[config.mk]
export PLATFORM = asap7
export DESIGN_NAME = pipelined_fp_addsub
export DESIGN_NICKNAME = d
export VERILOG_FILES = /design/src/rtl/fp_pkg.sv /design/src/rtl/fp_lzc.sv /design/src/rtl/pipelined_fp_addsub.sv
export SDC_FILE = /design/constraint.sdc
export NUM_CORES = 1
export LEC_CHECK = 0
export BUFFER_PORTS_ARGS = -buffer_cell BUFx2_ASAP7_75t_R
export CORE_MARGIN = 1.5
export CORE_UTILIZATION = 39
export CORNER = TC
export CTS_BUF_LIST = BUFx4_ASAP7_75t_R BUFx8_ASAP7_75t_R
export DETAILED_ROUTE_END_ITERATION = 7
export GPL_TIMING_DRIVEN = 1
export MAX_ROUTING_LAYER = M5
export PLACE_DENSITY_LB_ADDON = 0.15
export SYNTH_ARGS = -nofsm -noshare
export SYNTH_HDL_FRONTEND = slang
export SYNTH_SLANG_ARGS = --single-unit
export TNS_END_PERCENT = 5
[constraint.sdc]
# times in ps, capacitances in fF
create_clock -name clk_i -period 3050 [get_ports clk_i]
set_clock_uncertainty 20 [all_clocks]
set_input_delay 457.5 -clock clk_i [delete_from_list [all_inputs] [get_ports clk_i]]
set_output_delay 457.5 -clock clk_i [all_outputs]
set_load 5 [all_outputs]
[src/rtl/fp_pkg.sv]
// fp_pkg: shared widths, operand classes, pipeline control payload and special-value constructors
package fp_pkg;
    localparam int FP_EXP_W = 8;
    localparam int FP_MAN_W = 23;

    typedef enum logic [1:0] {ZERO, NORM, INF, NAN} fp_class_t;

    typedef struct packed {
        logic vld;
        logic sgn;
        logic sub;
        logic nv;
        logic inf;
        logic isgn;
        logic zz;
        logic zsgn;
    } fp_ctl_t;

    function automatic logic [63:0] fp_zero(input int ew, input int mw, input logic s);
        return 64'(s) << (ew + mw);
    endfunction

    function automatic logic [63:0] fp_inf(input int ew, input int mw, input logic s);
        return fp_zero(ew, mw, s) | (((64'd1 << ew) - 64'd1) << mw);
    endfunction

    function automatic logic [63:0] fp_qnan(input int ew, input int mw);
        return fp_inf(ew, mw, 1'b0) | (64'd1 << (mw - 1));
    endfunction

    function automatic fp_class_t fp_classify(input logic ez, input logic eo, input logic fz);
        return ez ? ZERO : !eo ? NORM : fz ? INF : NAN;
    endfunction
endpackage

[src/rtl/fp_lzc.sv]
// fp_lzc: combinational leading-zero counter, returns W for an all-zero vector
module fp_lzc #(
    parameter int W = 27
) (
    input  logic [W-1:0]             vec,
    output logic [$clog2(W+1)-1:0]   cnt
);
    localparam int CW = $clog2(W + 1);

    always_comb begin
        cnt = CW'(W);
        for (int i = 0; i < W; i++)
            if (vec[i]) cnt = CW'(W - 1 - i);
    end
endmodule

[src/rtl/pipelined_fp_addsub.sv]
// pipelined_fp_addsub: 4-stage RNE float add/sub with flush-to-zero and valid/ready backpressure
module pipelined_fp_addsub
    import fp_pkg::*;
#(
    parameter int EXP_W = FP_EXP_W,
    parameter int MAN_W = FP_MAN_W,
    parameter int FTZ   = 1
) (
    input  logic                       clk_i,
    input  logic                       rst_i,
    input  logic                       in_valid_i,
    output logic                       in_ready_o,
    input  logic                       op_i,
    input  logic [EXP_W+MAN_W:0]       a_i,
    input  logic [EXP_W+MAN_W:0]       b_i,
    output logic                       out_valid_o,
    input  logic                       out_ready_i,
    output logic [EXP_W+MAN_W:0]       sum_o,
    output logic [2:0]                 flags_o
);
    localparam int W  = 1 + EXP_W + MAN_W;
    localparam int SW = MAN_W + 4;
    localparam int RW = MAN_W + 1;
    localparam int LW = $clog2(SW + 1);
    localparam logic [W-1:0] QNAN = W'(fp_qnan(EXP_W, MAN_W));

    typedef struct packed {
        fp_ctl_t            c;
        logic [EXP_W-1:0]   ex;
        logic [EXP_W-1:0]   d;
        logic [MAN_W:0]     mx;
        logic [MAN_W:0]     my;
    } s1_t;

    typedef struct packed {
        fp_ctl_t            c;
        logic [EXP_W-1:0]   ex;
        logic [SW-1:0]      xs;
        logic [SW-1:0]      ys;
    } s2_t;

    typedef struct packed {
        fp_ctl_t            c;
        logic [EXP_W-1:0]   ex;
        logic [SW:0]        sum;
    } s3_t;

    s1_t s1, n1;
    s2_t s2, n2;
    s3_t s3, n3;
    logic adv;
    logic sa, sb, swap;
    logic [EXP_W-1:0] ea, eb;
    logic [MAN_W-1:0] fa, fb;
    logic [MAN_W:0] ma, mb;
    fp_class_t ca, cb;
    logic [SW-1:0] ye, ysh, ymask;
    logic [LW-1:0] lz;
    logic [SW-1:0] nrm;
    logic [RW-1:0] rnd;
    logic fin, ovf, unf;
    int ef;
    logic [W-1:0] sum_n;
    logic [2:0] flags_n;

    assign adv        = !out_valid_o || out_ready_i;
    assign in_ready_o = adv;

    always_comb begin
        sa   = a_i[W-1];
        sb   = b_i[W-1] ^ op_i;
        ea   = a_i[W-2:MAN_W];
        eb   = b_i[W-2:MAN_W];
        fa   = a_i[MAN_W-1:0];
        fb   = b_i[MAN_W-1:0];
        ca   = fp_classify(ea == '0 && (FTZ != 0 || fa == '0), &ea, fa == '0);
        cb   = fp_classify(eb == '0 && (FTZ != 0 || fb == '0), &eb, fb == '0);
        ma   = ca == NORM ? {1'b1, fa} : '0;
        mb   = cb == NORM ? {1'b1, fb} : '0;
        swap = {eb, fb} > {ea, fa};
        n1.c.vld  = in_valid_i;
        n1.c.sgn  = swap ? sb : sa;
        n1.c.sub  = sa ^ sb;
        n1.c.nv   = ca == NAN || cb == NAN || (ca == INF && cb == INF && (sa ^ sb));
        n1.c.inf  = ca == INF || cb == INF;
        n1.c.isgn = ca == INF ? sa : sb;
        n1.c.zz   = ca == ZERO && cb == ZERO;
        n1.c.zsgn = sa & sb;
        n1.ex     = swap ? eb : ea;
        n1.d      = swap ? eb - ea : ea - eb;
        n1.mx     = swap ? mb : ma;
        n1.my     = swap ? ma : mb;
    end

    // everything shifted past the sticky position folds into bit 0
    always_comb begin
        ye    = {s1.my, 3'b000};
        ysh   = ye >> s1.d;
        ymask = ~({SW{1'b1}} << s1.d);
        n2.c  = s1.c;
        n2.ex = s1.ex;
        n2.xs = {s1.mx, 3'b000};
        n2.ys = 32'(s1.d) >= MAN_W + 3 ? {{(SW-1){1'b0}}, |s1.my}
                                       : {ysh[SW-1:1], ysh[0] | (|(ye & ymask))};
    end

    always_comb begin
        n3.c   = s2.c;
        n3.ex  = s2.ex;
        n3.sum = s2.c.sub ? {1'b0, s2.xs} - {1'b0, s2.ys} : {1'b0, s2.xs} + {1'b0, s2.ys};
    end

    fp_lzc #(.W(SW)) u_lzc (
        .vec (s3.sum[SW-1:0]),
        .cnt (lz)
    );

    // nrm's top bit is the hidden one, so it is clear only for an exact zero sum
    always_comb begin
        nrm     = s3.sum[SW] ? {s3.sum[SW:2], |s3.sum[1:0]} : s3.sum[SW-1:0] << lz;
        rnd     = {1'b0, nrm[SW-2:3]} + RW'(nrm[2] & (nrm[1] | nrm[0] | nrm[3]));
        ef      = int'(s3.ex) + (s3.sum[SW] ? 1 : -int'(lz)) + int'(rnd[MAN_W]);
        fin     = !s3.c.nv && !s3.c.inf && !s3.c.zz && nrm[SW-1];
        ovf     = fin && ef >= (1 << EXP_W) - 1;
        unf     = fin && ef <= 0;
        sum_n   = s3.c.nv  ? QNAN
                : s3.c.inf ? W'(fp_inf(EXP_W, MAN_W, s3.c.isgn))
                : s3.c.zz  ? W'(fp_zero(EXP_W, MAN_W, s3.c.zsgn))
                : !fin     ? '0
                : ovf      ? W'(fp_inf(EXP_W, MAN_W, s3.c.sgn))
                : unf      ? W'(fp_zero(EXP_W, MAN_W, s3.c.sgn))
                : {s3.c.sgn, ef[EXP_W-1:0], rnd[MAN_W-1:0]};
        flags_n = s3.c.vld ? {s3.c.nv, ovf, unf} : 3'b000;
    end

    always_ff @(posedge clk_i or posedge rst_i) begin
        if (rst_i) begin
            s1          <= '0;
            s2          <= '0;
            s3          <= '0;
            out_valid_o <= 1'b0;
            sum_o       <= '0;
            flags_o     <= '0;
        end else if (adv) begin
            s1          <= n1;
            s2          <= n2;
            s3          <= n3;
            out_valid_o <= s3.c.vld;
            sum_o       <= sum_n;
            flags_o     <= flags_n;
        end
    end
endmodule

[asap7_excerpts/config.mk]
# From asap7/config.mk (excerpt)
# A value set with ?= is a default, which the design's own settings replace.
export DONT_USE_CELLS          = *x1p*_ASAP7* *xp*_ASAP7*
export DONT_USE_CELLS          += SDF* ICG*
export MIN_ROUTING_LAYER       ?= M2
export MIN_CLK_ROUTING_LAYER   ?= M4
export MAX_ROUTING_LAYER       ?= M7
[asap7_excerpts/tech.lef]
# From asap7/lef/asap7_tech_1x_201209.lef (excerpt)
LAYER M1
  TYPE ROUTING ;
  DIRECTION VERTICAL ;
  PITCH 0.036 ;
  WIDTH 0.018 ;
END M1
LAYER M2
  TYPE ROUTING ;
  DIRECTION HORIZONTAL ;
  WIDTH 0.018 ;
  PITCH 0.045 0.036 ;
END M2
LAYER M3
  TYPE ROUTING ;
  DIRECTION VERTICAL ;
  PITCH 0.036 ;
  WIDTH 0.018 ;
END M3
LAYER M4
  TYPE ROUTING ;
  DIRECTION HORIZONTAL ;
  PITCH 0.048 ;
  WIDTH 0.024 ;
END M4
LAYER M5
  TYPE ROUTING ;
  DIRECTION VERTICAL ;
  PITCH 0.048 ;
  WIDTH 0.024 ;
END M5
LAYER M6
  TYPE ROUTING ;
  DIRECTION HORIZONTAL ;
  PITCH 0.064 ;
  WIDTH 0.032 ;
END M6
LAYER M7
  TYPE ROUTING ;
  DIRECTION VERTICAL ;
  PITCH 0.064 ;
  WIDTH 0.032 ;
  TYPE ROUTING ;
  DIRECTION VERTICAL ;
END M7
# From asap7/lef/asap7sc7p5t_28_R_1x_220121a.lef (excerpt)
SITE asap7sc7p5t
  CLASS CORE ;
  SIZE 0.054 BY 0.270 ;
END asap7sc7p5t
[asap7_excerpts/setRC.tcl]
# From asap7/setRC.tcl (excerpt)
# Resistance in kohm and capacitance in fF, per um of wire. Final timing uses extracted values instead.
set_layer_rc -layer M2 -resistance 4.62311E-02 -capacitance 1.84542E-01
set_layer_rc -layer M3 -resistance 3.63251E-02 -capacitance 1.53955E-01
set_layer_rc -layer M4 -resistance 2.03083E-02 -capacitance 1.89434E-01
set_layer_rc -layer M5 -resistance 1.93005E-02 -capacitance 1.71593E-01
set_layer_rc -layer M6 -resistance 1.18619E-02 -capacitance 1.76146E-01
set_layer_rc -layer M7 -resistance 1.25311E-02 -capacitance 1.47030E-01
set_wire_rc -signal -resistance 3.23151E-02 -capacitance 1.73323E-01
set_wire_rc -clock -resistance 5.13971E-02 -capacitance 1.44549E-01
[asap7_excerpts/cells.lib]
/* Parts of the Liberty data used for synthesis and timing (excerpt, values as in the source). It
   holds, for a selection of cell families, the type with the most instances after synthesis. Some
   cells of the worst setup path after layout are included. Some of that path's arcs have their
   delay table, with only the index points near the path's slews and loads. Where several tables fit
   an arc's edges, the slowest sets its delay; tables that set no delay on this path are left out.
   Units and nominal conditions, the same in each file, are given once. Other cells, attributes and
   tables are omitted. */
/* asap7/lib/NLDM/asap7sc7p5t_AO_RVT_TT_nldm_211120.lib.gz */
library (asap7sc7p5t_AO_RVT_TT_nldm_211120) {
  delay_model : table_lookup;
  capacitive_load_unit (1,ff);
  leakage_power_unit : "1pW";
  time_unit : "1ps";
  voltage_unit : "1V";
  nom_temperature : 25;
  nom_voltage : 0.7;
  operating_conditions (PVT_0P7V_25C) {
    process : 1;
    temperature : 25;
    voltage : 0.7;
  }
  lu_table_template (delay_template_7x7_x1) {
    variable_1 : input_net_transition;
    variable_2 : total_output_net_capacitance;
  }
  cell (AO21x1_ASAP7_75t_R) {
    area : 0.08748;
    leakage_power () {
      value : 121.333;
    }
    pin (Y) {
      direction : output;
      function : "(A1 * A2) + (B)";
      timing () {
        related_pin : "A2";
        timing_sense : positive_unate;
        timing_type : combinational;
        cell_rise (delay_template_7x7_x1) {
          index_1 ("10, 20, 40");
          index_2 ("0.72, 1.44");
          values ( \
            "18.3292, 21.6238", \
            "21.2231, 24.5057", \
            "25.2341, 28.6033" \
          );
        }
      }
    }
    pin (A1) {
      direction : input;
      capacitance : 0.556025;
      rise_capacitance : 0.556025;
      fall_capacitance : 0.547479;
    }
    pin (A2) {
      direction : input;
      capacitance : 0.57002;
      rise_capacitance : 0.57002;
      fall_capacitance : 0.56961;
    }
    pin (B) {
      direction : input;
      capacitance : 0.570737;
      rise_capacitance : 0.56451;
      fall_capacitance : 0.570737;
    }
  }
}
/* asap7/lib/NLDM/asap7sc7p5t_INVBUF_RVT_TT_nldm_220122.lib.gz */
library (asap7sc7p5t_INVBUF_RVT_TT_nldm_211120) {
  cell (INVx1_ASAP7_75t_R) {
    area : 0.04374;
    leakage_power () {
      value : 51.1588;
    }
    pin (Y) {
      direction : output;
      function : "!A";
    }
    pin (A) {
      direction : input;
      capacitance : 0.619928;
      rise_capacitance : 0.619928;
      fall_capacitance : 0.619647;
    }
  }
}
/* asap7/lib/NLDM/asap7sc7p5t_OA_RVT_TT_nldm_211120.lib.gz */
library (asap7sc7p5t_OA_RVT_TT_nldm_211120) {
  lu_table_template (delay_template_7x7_x1) {
    variable_1 : input_net_transition;
    variable_2 : total_output_net_capacitance;
  }
  cell (OA211x2_ASAP7_75t_R) {
    area : 0.11664;
    pin (Y) {
      direction : output;
      function : "(A1 * B * C) + (A2 * B * C)";
      timing () {
        related_pin : "B";
        timing_sense : positive_unate;
        timing_type : combinational;
        when : "(A1 * A2 * C)";
        cell_fall (delay_template_7x7_x1) {
          index_1 ("5, 10, 20");
          index_2 ("1.44, 2.88");
          values ( \
            "35.09, 39.0991", \
            "36.8354, 40.8781", \
            "40.1358, 44.159" \
          );
        }
      }
    }
    pin (A1) {
      direction : input;
      capacitance : 0.488092;
      rise_capacitance : 0.483123;
      fall_capacitance : 0.488092;
    }
    pin (A2) {
      direction : input;
      capacitance : 0.516908;
      rise_capacitance : 0.516651;
      fall_capacitance : 0.516908;
    }
    pin (B) {
      direction : input;
      capacitance : 0.393812;
      rise_capacitance : 0.393812;
      fall_capacitance : 0.387549;
    }
    pin (C) {
      direction : input;
      capacitance : 0.404454;
      rise_capacitance : 0.404454;
      fall_capacitance : 0.395856;
    }
  }
}
/* asap7/lib/NLDM/asap7sc7p5t_SEQ_RVT_TT_nldm_220123.lib */
library (asap7sc7p5t_SEQ_RVT_TT_nldm_220123) {
  lu_table_template (delay_template_7x7) {
    variable_1 : input_net_transition;
    variable_2 : total_output_net_capacitance;
  }
  cell (DFFASRHQNx1_ASAP7_75t_R) {
    area : 0.37908;
    leakage_power () {
      value : 288.555;
    }
    pin (QN) {
      direction : output;
      function : "IQN";
      timing () {
        related_pin : "CLK";
        timing_sense : non_unate;
        timing_type : rising_edge;
        cell_fall (delay_template_7x7) {
          index_1 ("10, 20");
          index_2 ("5.76, 11.52");
          values ( \
            "82.3745, 103.994", \
            "85.7377, 107.359" \
          );
        }
      }
    }
    pin (CLK) {
      direction : input;
      capacitance : 0.462899;
      rise_capacitance : 0.462899;
      fall_capacitance : 0.461096;
    }
    pin (D) {
      direction : input;
      capacitance : 0.561679;
      rise_capacitance : 0.561679;
      fall_capacitance : 0.558755;
    }
    pin (RESETN) {
      direction : input;
      capacitance : 0.73979;
      rise_capacitance : 0.73979;
      fall_capacitance : 0.737324;
    }
    pin (SETN) {
      direction : input;
      capacitance : 1.07945;
      rise_capacitance : 1.07724;
      fall_capacitance : 1.07945;
    }
    ff (IQN,IQNN) {
      clear : "!SETN";
      clocked_on : "CLK";
      next_state : "!D";
      preset : "!RESETN";
    }
  }
}
/* asap7/lib/NLDM/asap7sc7p5t_SIMPLE_RVT_TT_nldm_211120.lib.gz */
library (asap7sc7p5t_SIMPLE_RVT_TT_nldm_211120) {
  lu_table_template (delay_template_7x7_x1) {
    variable_1 : input_net_transition;
    variable_2 : total_output_net_capacitance;
  }
  cell (AND2x2_ASAP7_75t_R) {
    area : 0.08748;
    pin (Y) {
      direction : output;
      function : "(A * B)";
      timing () {
        related_pin : "B";
        timing_sense : positive_unate;
        timing_type : combinational;
        cell_fall (delay_template_7x7_x1) {
          index_1 ("40, 80, 160, 320");
          index_2 ("2.88, 5.76, 11.52");
          values ( \
            "34.0313, 39.3245, 49.0644", \
            "43.3393, 48.9381, 58.8166", \
            "56.5145, 62.5248, 72.6568", \
            "74.9035, 81.5415, 92.181" \
          );
        }
      }
    }
    pin (A) {
      direction : input;
      capacitance : 0.483326;
      rise_capacitance : 0.483326;
      fall_capacitance : 0.470103;
    }
    pin (B) {
      direction : input;
      capacitance : 0.526322;
      rise_capacitance : 0.526025;
      fall_capacitance : 0.526322;
    }
  }
  cell (FAx1_ASAP7_75t_R) {
    area : 0.20412;
    pin (CON) {
      direction : output;
      function : "(!A * !B) + (!A * !CI) + (!B * !CI)";
      timing () {
        related_pin : "CI";
        timing_sense : negative_unate;
        timing_type : combinational;
        when : "(A * !B)";
        cell_fall (delay_template_7x7_x1) {
          index_1 ("10, 20");
          index_2 ("0.72, 1.44");
          values ( \
            "15.781, 20.0678", \
            "18.8853, 23.1991" \
          );
        }
      }
    }
    pin (SN) {
      direction : output;
      function : "(A * B * !CI) + (A * !B * CI) + (!A * B * CI) + (!A * !B * !CI)";
    }
    pin (A) {
      direction : input;
      capacitance : 1.82696;
      rise_capacitance : 1.82329;
      fall_capacitance : 1.82696;
    }
    pin (B) {
      direction : input;
      capacitance : 1.99671;
      rise_capacitance : 1.99586;
      fall_capacitance : 1.99671;
    }
    pin (CI) {
      direction : input;
      capacitance : 1.49446;
      rise_capacitance : 1.4923;
      fall_capacitance : 1.49446;
    }
  }
  cell (NOR2x1_ASAP7_75t_R) {
    area : 0.08748;
    pin (Y) {
      direction : output;
      function : "(!A * !B)";
      timing () {
        related_pin : "A";
        timing_sense : negative_unate;
        timing_type : combinational;
        cell_rise (delay_template_7x7_x1) {
          index_1 ("10, 20");
          index_2 ("2.88, 5.76");
          values ( \
            "19.6124, 30.8605", \
            "22.4117, 33.688" \
          );
        }
      }
    }
    pin (A) {
      direction : input;
      capacitance : 1.00136;
      rise_capacitance : 0.963743;
      fall_capacitance : 1.00136;
    }
    pin (B) {
      direction : input;
      capacitance : 1.01718;
      rise_capacitance : 1.01718;
      fall_capacitance : 1.01471;
    }
  }
  cell (OR5x1_ASAP7_75t_R) {
    area : 0.11664;
    pin (Y) {
      direction : output;
      function : "(A) + (B) + (C) + (D) + (E)";
      timing () {
        related_pin : "D";
        timing_sense : positive_unate;
        timing_type : combinational;
        cell_fall (delay_template_7x7_x1) {
          index_1 ("80, 160");
          index_2 ("0.72, 1.44, 2.88");
          values ( \
            "56.8545, 61.5112, 68.937", \
            "64.6444, 69.4907, 77.1637" \
          );
        }
      }
    }
    pin (A) {
      direction : input;
      capacitance : 0.516661;
      rise_capacitance : 0.516661;
      fall_capacitance : 0.515297;
    }
    pin (B) {
      direction : input;
      capacitance : 0.469667;
      rise_capacitance : 0.458156;
      fall_capacitance : 0.469667;
    }
    pin (C) {
      direction : input;
      capacitance : 0.468006;
      rise_capacitance : 0.456165;
      fall_capacitance : 0.468006;
    }
    pin (D) {
      direction : input;
      capacitance : 0.468636;
      rise_capacitance : 0.457041;
      fall_capacitance : 0.468636;
    }
    pin (E) {
      direction : input;
      capacitance : 0.505944;
      rise_capacitance : 0.493509;
      fall_capacitance : 0.505944;
    }
  }
}
== Yosys cells after proc, flatten, opt, wreduce, memory -nomap -nowiden ==
Cells that the tools add are included.
Widths: inputs -> output; s select.

* Multiplexer cells: 52
* Bitwise operators: 9
* Shifts and indexed selects: 3
* $lt $le $gt $ge: 4
* Reduce and logical (&&, ||, !) cells: 27
* Add/sub/neg operators: 8
* Equality and inequality tests: 6

{| class="wikitable"
|+ Operators with widths
! kind !! number
|-
| $mux 32 || 5
|-
| $mux 24 || 4
|-
| $mux 5 || 16
|-
| $mux 31 || 2
|-
| $mux 27 || 2
|-
| $logic_not 23->1 || 2
|-
| $add 32x2->32 || 1
|-
| $add 9x32->32 || 1
|-
| $ge 32x9->1 const B || 1
|-
| $le 32x1->1 const B || 1
|-
| $mux 4 || 8
|-
| $neg 5->32 || 1
|-
| $gt 31x31->1 || 1
|-
| $add 27x27->28 || 1
|-
| $mux 28 || 1
|-
| $sub 27x27->28 || 1
|-
| $and 27x27->27 || 1
|-
| $not 27->27 || 1
|-
| $reduce_or 27->1 || 1
|-
| $shl 27x5->27 || 1
|-
| $shl 27x8->27 const A || 1
|-
| $shr 27x8->27 || 1
|-
| $add 23x1->24 || 1
|-
| $reduce_or 24->1 || 1
|-
| other kinds (18) || 53
|}

* Logic and storage cells: 144
* Register bits after elaboration: 218

== Depth between registers and ports, before layout ==
* Depth in word-level cells: 42
* Gate-level depth with buffers: 33
* Mapped depth without buffers: 29

== By module ==
Synthesis repeated with hierarchy kept, for this count alone.

* Cell total of the unflattened synthesis: 2235
* Area total of the unflattened synthesis: 278.770 µm²

{| class="wikitable"
|+ Modules (own cells, without submodules)
! module !! cells each !! sequential area each (µm²) !! area each (µm²) !! instances
|-
| pipelined_fp_addsub || 2178 || 82.639 || 273.725 || 1
|-
| fp_lzc || 57 || 0.000 || 5.045 || 1
|}

== Worst setup path after synthesis ==
Ideal clock, no wire load.

* Path type: input to output
* Start: input port out_ready_i
* End: output port in_ready_o
* Stages: 4
* Slack: 1953.0 ps
* Arrival: 619.5 ps
* Data required time: 2572.5 ps
* Path through: NOR2x1 INVx1 BUFx2 BUFx2

* Word-level cells in the longest chain between the ends: 1

{| class="wikitable"
|+ RTL lines
! item !! line !! text
|-
| start, declared || pipelined_fp_addsub.sv:17 || <nowiki>input logic out_ready_i,</nowiki>
|-
| $logic_or 1x1->1 || pipelined_fp_addsub.sv:66 || <nowiki>assign adv = !out_valid_o || out_ready_i;</nowiki>
|-
| end, declared || pipelined_fp_addsub.sv:12 || <nowiki>output logic in_ready_o,</nowiki>
|}

No other way between the ends.

== Worst setup path after layout ==
* Start: register s3[0] (netlist bit)
* End: register sum_o[0]

* Word-level cells in the longest chain between the ends: 42
* Elaborated cells between the ends (all ways): 49

{| class="wikitable"
|+ RTL lines
! item !! line !! text
|-
| start, declared || pipelined_fp_addsub.sv:50 || <nowiki>s3_t s3, n3;</nowiki>
|-
| start signal, assigned || pipelined_fp_addsub.sv:147 || <nowiki>s3 <= n3;</nowiki>
|-
| $mux 1 || fp_lzc.sv:13 || <nowiki>if (vec[i]) cnt = CW'(W - 1 - i);</nowiki>
|-
| $mux 2 (2 in series) || fp_lzc.sv:13 ||
|-
| $mux 4 (8 in series) || fp_lzc.sv:13 ||
|-
| $mux 5 (16 in series) || fp_lzc.sv:13 ||
|-
| $shl 27x5->27 || pipelined_fp_addsub.sv:120 || <nowiki>nrm = s3.sum[SW] ? {s3.sum[SW:2], |s3.sum[1:0]} : s3.sum[SW-1:0] << lz;</nowiki>
|-
| $mux 27 || pipelined_fp_addsub.sv:120 ||
|-
| $or 1x1->1 (2 in series) || pipelined_fp_addsub.sv:121 || <nowiki>rnd = {1'b0, nrm[SW-2:3]} + RW'(nrm[2] & (nrm[1] | nrm[0] | nrm[3]));</nowiki>
|-
| $and 1x1->1 || pipelined_fp_addsub.sv:121 ||
|-
| [2 not listed] || - ||
|-
| $le 32x1->1 || pipelined_fp_addsub.sv:125 || <nowiki>unf = fin && ef <= 0;</nowiki>
|-
| $logic_and 1x1->1 || pipelined_fp_addsub.sv:125 ||
|-
| $mux 31 || pipelined_fp_addsub.sv:131 || <nowiki>: unf ? W'(fp_zero(EXP_W, MAN_W, s3.c.sgn))</nowiki>
|-
| $mux 31 || pipelined_fp_addsub.sv:130 || <nowiki>: ovf ? W'(fp_inf(EXP_W, MAN_W, s3.c.sgn))</nowiki>
|-
| $mux 32 * || pipelined_fp_addsub.sv:129 || <nowiki>: !fin ? '0</nowiki>
|-
| $mux 32 * || pipelined_fp_addsub.sv:128 || <nowiki>: s3.c.zz ? W'(fp_zero(EXP_W, MAN_W, s3.c.zsgn))</nowiki>
|-
| $mux 32 * || pipelined_fp_addsub.sv:127 || <nowiki>: s3.c.inf ? W'(fp_inf(EXP_W, MAN_W, s3.c.isgn))</nowiki>
|-
| $mux 32 * || pipelined_fp_addsub.sv:126 || <nowiki>sum_n = s3.c.nv ? QNAN</nowiki>
|-
| end signal, assigned || pipelined_fp_addsub.sv:149 || <nowiki>sum_o <= sum_n;</nowiki>
|-
| end, declared || pipelined_fp_addsub.sv:18 || <nowiki>output logic [EXP_W+MAN_W:0] sum_o,</nowiki>
|}

Mark *: on every way between the ends. The rest lies on a longest branch, timed or not.
A chain may end at the register's enable or synchronous reset.

== The excerpt's cells in the synthesized netlist ==
{| class="wikitable"
|+ Cells by type
! library cell !! number !! area (µm²)
|-
| INVx1 || 230 || 10.060
|-
| DFFASRHQNx1 || 218 || 82.639
|-
| AO21x1 || 198 || 17.321
|-
| AND2x2 || 135 || 11.810
|-
| OA211x2 || 95 || 11.081
|-
| NOR2x1 || 49 || 4.287
|-
| OR5x1 || 16 || 1.866
|-
| FAx1 || 5 || 1.021
|-
| types not in the excerpt (34) || 1160 || 126.467
|-
| all cells || 2106 || 266.552
|}

== Slew, load and delay along the final worst setup path ==
Loads are pin plus wire capacitance. Wire resistance can move a delay away from a plain table lookup.

* Path type: register to register
* Clock arrival at the launching flip-flop: 85.8 ps

{| class="wikitable"
|+ Arc by arc
! library cell !! arc !! edge in and out !! input wire delay (ps) !! slew at the input (ps) !! fanout !! load capacitance (fF) !! cell delay (ps) !! arrival at the output (ps)
|-
| DFFASRHQNx1 || CLK to QN || rise to fall || 0.0 || 14.2 || 10 || 8.04 || 91.7 || 177.6
|-
| OAI21x1 || A1 to Y || fall to rise || 1.0 || 74.5 || 1 || 0.76 || 25.1 || 203.7
|-
| AO21x1 || A2 to Y || rise to rise || 0.1 || 28.0 || 1 || 0.73 || 22.8 || 226.6
|-
| AO21x1 || A2 to Y || rise to rise || 0.1 || 12.2 || 1 || 0.66 || 18.7 || 245.3
|-
| AO21x1 || A2 to Y || rise to rise || 0.0 || 11.4 || 1 || 0.70 || 18.6 || 264.0
|-
| AO21x1 || A2 to Y || rise to rise || 0.1 || 12.0 || 1 || 0.65 || 18.6 || 282.6
|-
| AO221x1 || B1 to Y || rise to rise || 0.1 || 11.6 || 2 || 1.89 || 30.7 || 313.3
|-
| AO21x1 || A1 to Y || rise to rise || 0.2 || 25.0 || 30 || 23.07 || 104.2 || 417.7
|-
| NAND2x1 || B to Y || rise to fall || 8.2 || 222.1 || 16 || 11.88 || 93.4 || 519.4
|-
| OR5x1 || D to Y || fall to fall || 0.8 || 122.3 || 1 || 1.12 || 63.6 || 583.8
|-
| AO31x2 || A2 to Y || fall to fall || 0.1 || 20.6 || 4 || 3.00 || 26.4 || 610.2
|-
| OR5x1 || B to Y || fall to fall || 0.3 || 16.1 || 4 || 2.80 || 53.9 || 664.3
|-
| [5 not listed] || - || - || - || - || - || - || - || -
|-
| FAx1 || CI to CON || rise to fall || 0.1 || 17.9 || 2 || 1.43 || 22.4 || 883.9
|-
| INVx1 || A to Y || fall to rise || 0.1 || 32.9 || 2 || 2.58 || 24.2 || 908.3
|-
| NAND2x1 || B to Y || rise to fall || 0.1 || 30.3 || 2 || 1.63 || 15.7 || 924.1
|-
| AO221x1 || B1 to Y || fall to fall || 0.1 || 24.3 || 1 || 0.55 || 31.2 || 955.4
|-
| OA211x2 || B to Y || fall to fall || 0.0 || 13.6 || 2 || 1.30 || 37.6 || 993.1
|-
| AO221x1 || B2 to Y || fall to fall || 0.1 || 14.8 || 1 || 0.94 || 31.2 || 1024.3
|-
| AO21x1 || A2 to Y || fall to fall || 0.2 || 14.0 || 4 || 3.64 || 32.0 || 1056.5
|-
| OA211x2 || C to Y || fall to fall || 0.2 || 30.2 || 1 || 1.04 || 44.9 || 1101.6
|-
| NOR2x1 || A to Y || fall to rise || 0.0 || 13.9 || 7 || 5.30 || 29.8 || 1131.5
|-
| AOI211x1 || A1 to Y || rise to fall || 0.8 || 52.3 || 15 || 9.71 || 76.1 || 1208.4
|-
| AND2x2 || B to Y || fall to fall || 3.0 || 137.0 || 8 || 5.30 || 57.0 || 1268.4
|-
| AO32x1 || A1 to Y || fall to fall || 1.6 || 27.9 || 1 || 0.65 || 31.9 || 1301.9
|}

* Arrival: 1302.0 ps
* Data required time: 3110.6 ps
* Slack: 1808.7 ps

==> metrics <==
outcome=complete, no violations; Final Hold Fails=0; synthesized cell area=267 um^2; routing usage on M4=0.0143; Synth area leaders=DFFASRHQNx1 31%, AO21x1 6.5%, OA21x2 6.4%; fin worst setup slack=1809 ps; num rows=96; Die Span X=29.1 um; cell with the most instances after synthesis=INVx1; WL/cell=2.57 um; Post-DRT Antenna Nets=0; M3 Track Usage GR=0.185; Max Fclk=806 MHz; Antenna Cells=0; area delta synth->final=8.00%; # clock sinks=218; critical path arrival=1302 ps; # hold bufs at CTS=0; Power Dens Cells=2510 nW/um^2; Synth Area per Inst=0.127 um^2; Synth cell types=42; top-area cell type share of the netlist area=0.310; Die Area=849 um^2; VDD IR max=709 uV; #FFs+latches synth=218; RSZ-0062 raised after global routing=false; DR iter-0 viols=721; Routed WL=6620 um; Setup Viol. Count Final=0; final period utilization=0.407; Hold Path Depth=1; worst-path maximum fanout=30; Startpoint Class=register; Remaining DRCs=0; fin nets=2384; Num CTS Buffers=30; H-tree levels=1; yosys warns=1; via count=20600; Worst Reg-to-Reg Cells=28; ys flop type=DFFASRHQNx1; GPL Wtd Cong=0.693; I/O Pins=106; worst skew pair latency=89 ps; Final min period=1241 ps; largest net degree at the start of global routing=154; Die Y=29.1 um; cells after synthesis=2106; vias in the first global route=18100; root buffer cell=BUFx8; Crit path depth=28; Vias/cell=8.01; CP Buf/Inv Count=2; CTS clk-pin slew, worst paths=15 ps; share of post-route cells with drive strength above 1=0.350; area of the core=676 um^2; actual slew at the worst max-slew pin=246 ps; gr busiest metal=M2; Port Buffers=105; CTS Buffer Depth=3; register area share after synthesis=0.310; Final Util=0.426; kind of critical path=register to register; CP max-delay cell=AO21x1; family with the most delay on the worst path=compound AO/OA/AOI/OAI gates; CTS resizes=0; Post-Place Worst Slack=1827 ps; TNS Setup=0 ps; cell taking the most area after synthesis=DFFASRHQNx1; CTS tree=done; Worst setup EP type=register; grt ovf=0; relative slew slack=0.232; CP max stage delay=104 ps; count of final max-slew check failures=0; first-pass GRT wire length=10000 um; first drt pass iteration count=4; post-DP HPWL=4920 um; WP data required=3111 ps; max_cap viols=0; synth cell count leaders=230 x INVx1, 218 x DFFASRHQNx1, 198 x AO21x1, 167 x OA21x2, 160 x BUFx2; M2 usage=0.221; Synth async-reset ratio=1.00; initial core utilization=0.394; Post-CTS Setup Bufs=0; most used cell along the critical path=AO21x1; Hold Crit Class=register to register; GRT Overall Usage=0.117; Pleak=0.199 uW
power breakdown:
part	total, uW	internal (uW)	switching [uW]
Sequential	178	128	49.3
Combinational	466	238	228
Clock	79.7	46.7	32.9
Total	724	413	310
state kept, by name, summed over array words and instances (netlist names):
signal,count
flags_o,3
n2,40
n3,16
out_valid_o,1
s1,32
s2,51
s3,43
sum_o,32
worst paths after layout:
check                           slack [ps]   start       end
worst max-delay path                  1809   s3[0]  sum_o[0]
worst min register to register          35  n2[65]    n3[39]
worst max register to register        1809   s3[0]  sum_o[0]
min in group asynchronous              362   rst_i    n2[61]
max in group asynchronous             2365   rst_i     s3[9]
worst min-delay path                    35  n2[65]    n3[39]
cell usage in the layout (no fill, tap or decap), types with 5 or more instances in the layout:
cell type and count:
AND2x2 135, AND3x1 72, AND4x1 27, AND5x1 8
AO21x1 198, AO221x1 92, AO22x1 16, AO31x2 6
AO32x1 42, AOI211x1 6, AOI21x1 43, BUFx2 105
BUFx3 13, BUFx4 5, BUFx8 39, DFFASRHQNx1 218
FAx1 5, INVx1 228, INVx2 5, INVx4 5
MAJx2 57, NAND2x1 126, NOR2x1 49, OA211x2 95
OA21x2 167, OA22x2 12, OA31x2 6, OAI21x1 35
OAI22x1 6, OR2x2 60, OR3x1 75, OR4x1 26
OR5x1 16, TIEHIx1 218, XNOR2x2 62, XOR2x2 31
worst reg2reg max path, delay by kind of cell, from the launching register on:
family / cells / stage delay, ps
adder cells (fa/ha/maj): 1 / 23
buffers and inverters: 2 / 37
flip-flops: 1 / 92
AND/OR/NAND/NOR: 10 / 511
AO/OA/AOI/OAI: 15 / 554
cell families after synthesis:
family / count (synthesis) / share of synthesized area
AND/OR/NAND/NOR: 599 / 0.203
other: 1 / 0.000164
flip-flops: 218 / 0.310
adder cells (fa/ha/maj): 62 / 0.0319
XOR/XNOR: 94 / 0.0566
buffers and inverters: 394 / 0.0837
AO/OA/AOI/OAI: 738 / 0.314
area by class of cell:
cell class,count,area (um^2)
clock buffer,44,7.33
inverter,230,10.1
multi-input combinational,1493,162
timing repair buffer,119,9.00
clock inverter,9,0.627
sequential,218,82.6
tap,241,7.03
tie,218,9.54
fill,3606,388
per-layer routing:
layer,wire (um),vias to the layer above
M1,-,7691
M3,3280,1039
M6,0,0
M5,135,0
M2,2730,11700
M7,0,-
M4,478,119
through the flow:
| stage | instances | total power (uW) | hold slack (ps) | area (um^2) |
|---|---|---|---|---|
| floorplan | 2323 | 596 | 34.8 | 276 |
| global placement | 2519 | 642 | 36.4 | 280 |
| detailed placement | 2519 | 645 | 36.4 | 280 |
| CTS | 2572 | 725 | 35.3 | 288 |
| global route | 2572 | 752 | 37.5 | 288 |
| finish | 2572 | 724 | 35.0 | 288 |
No activity file was read; power rests on OpenSTA's default activity.
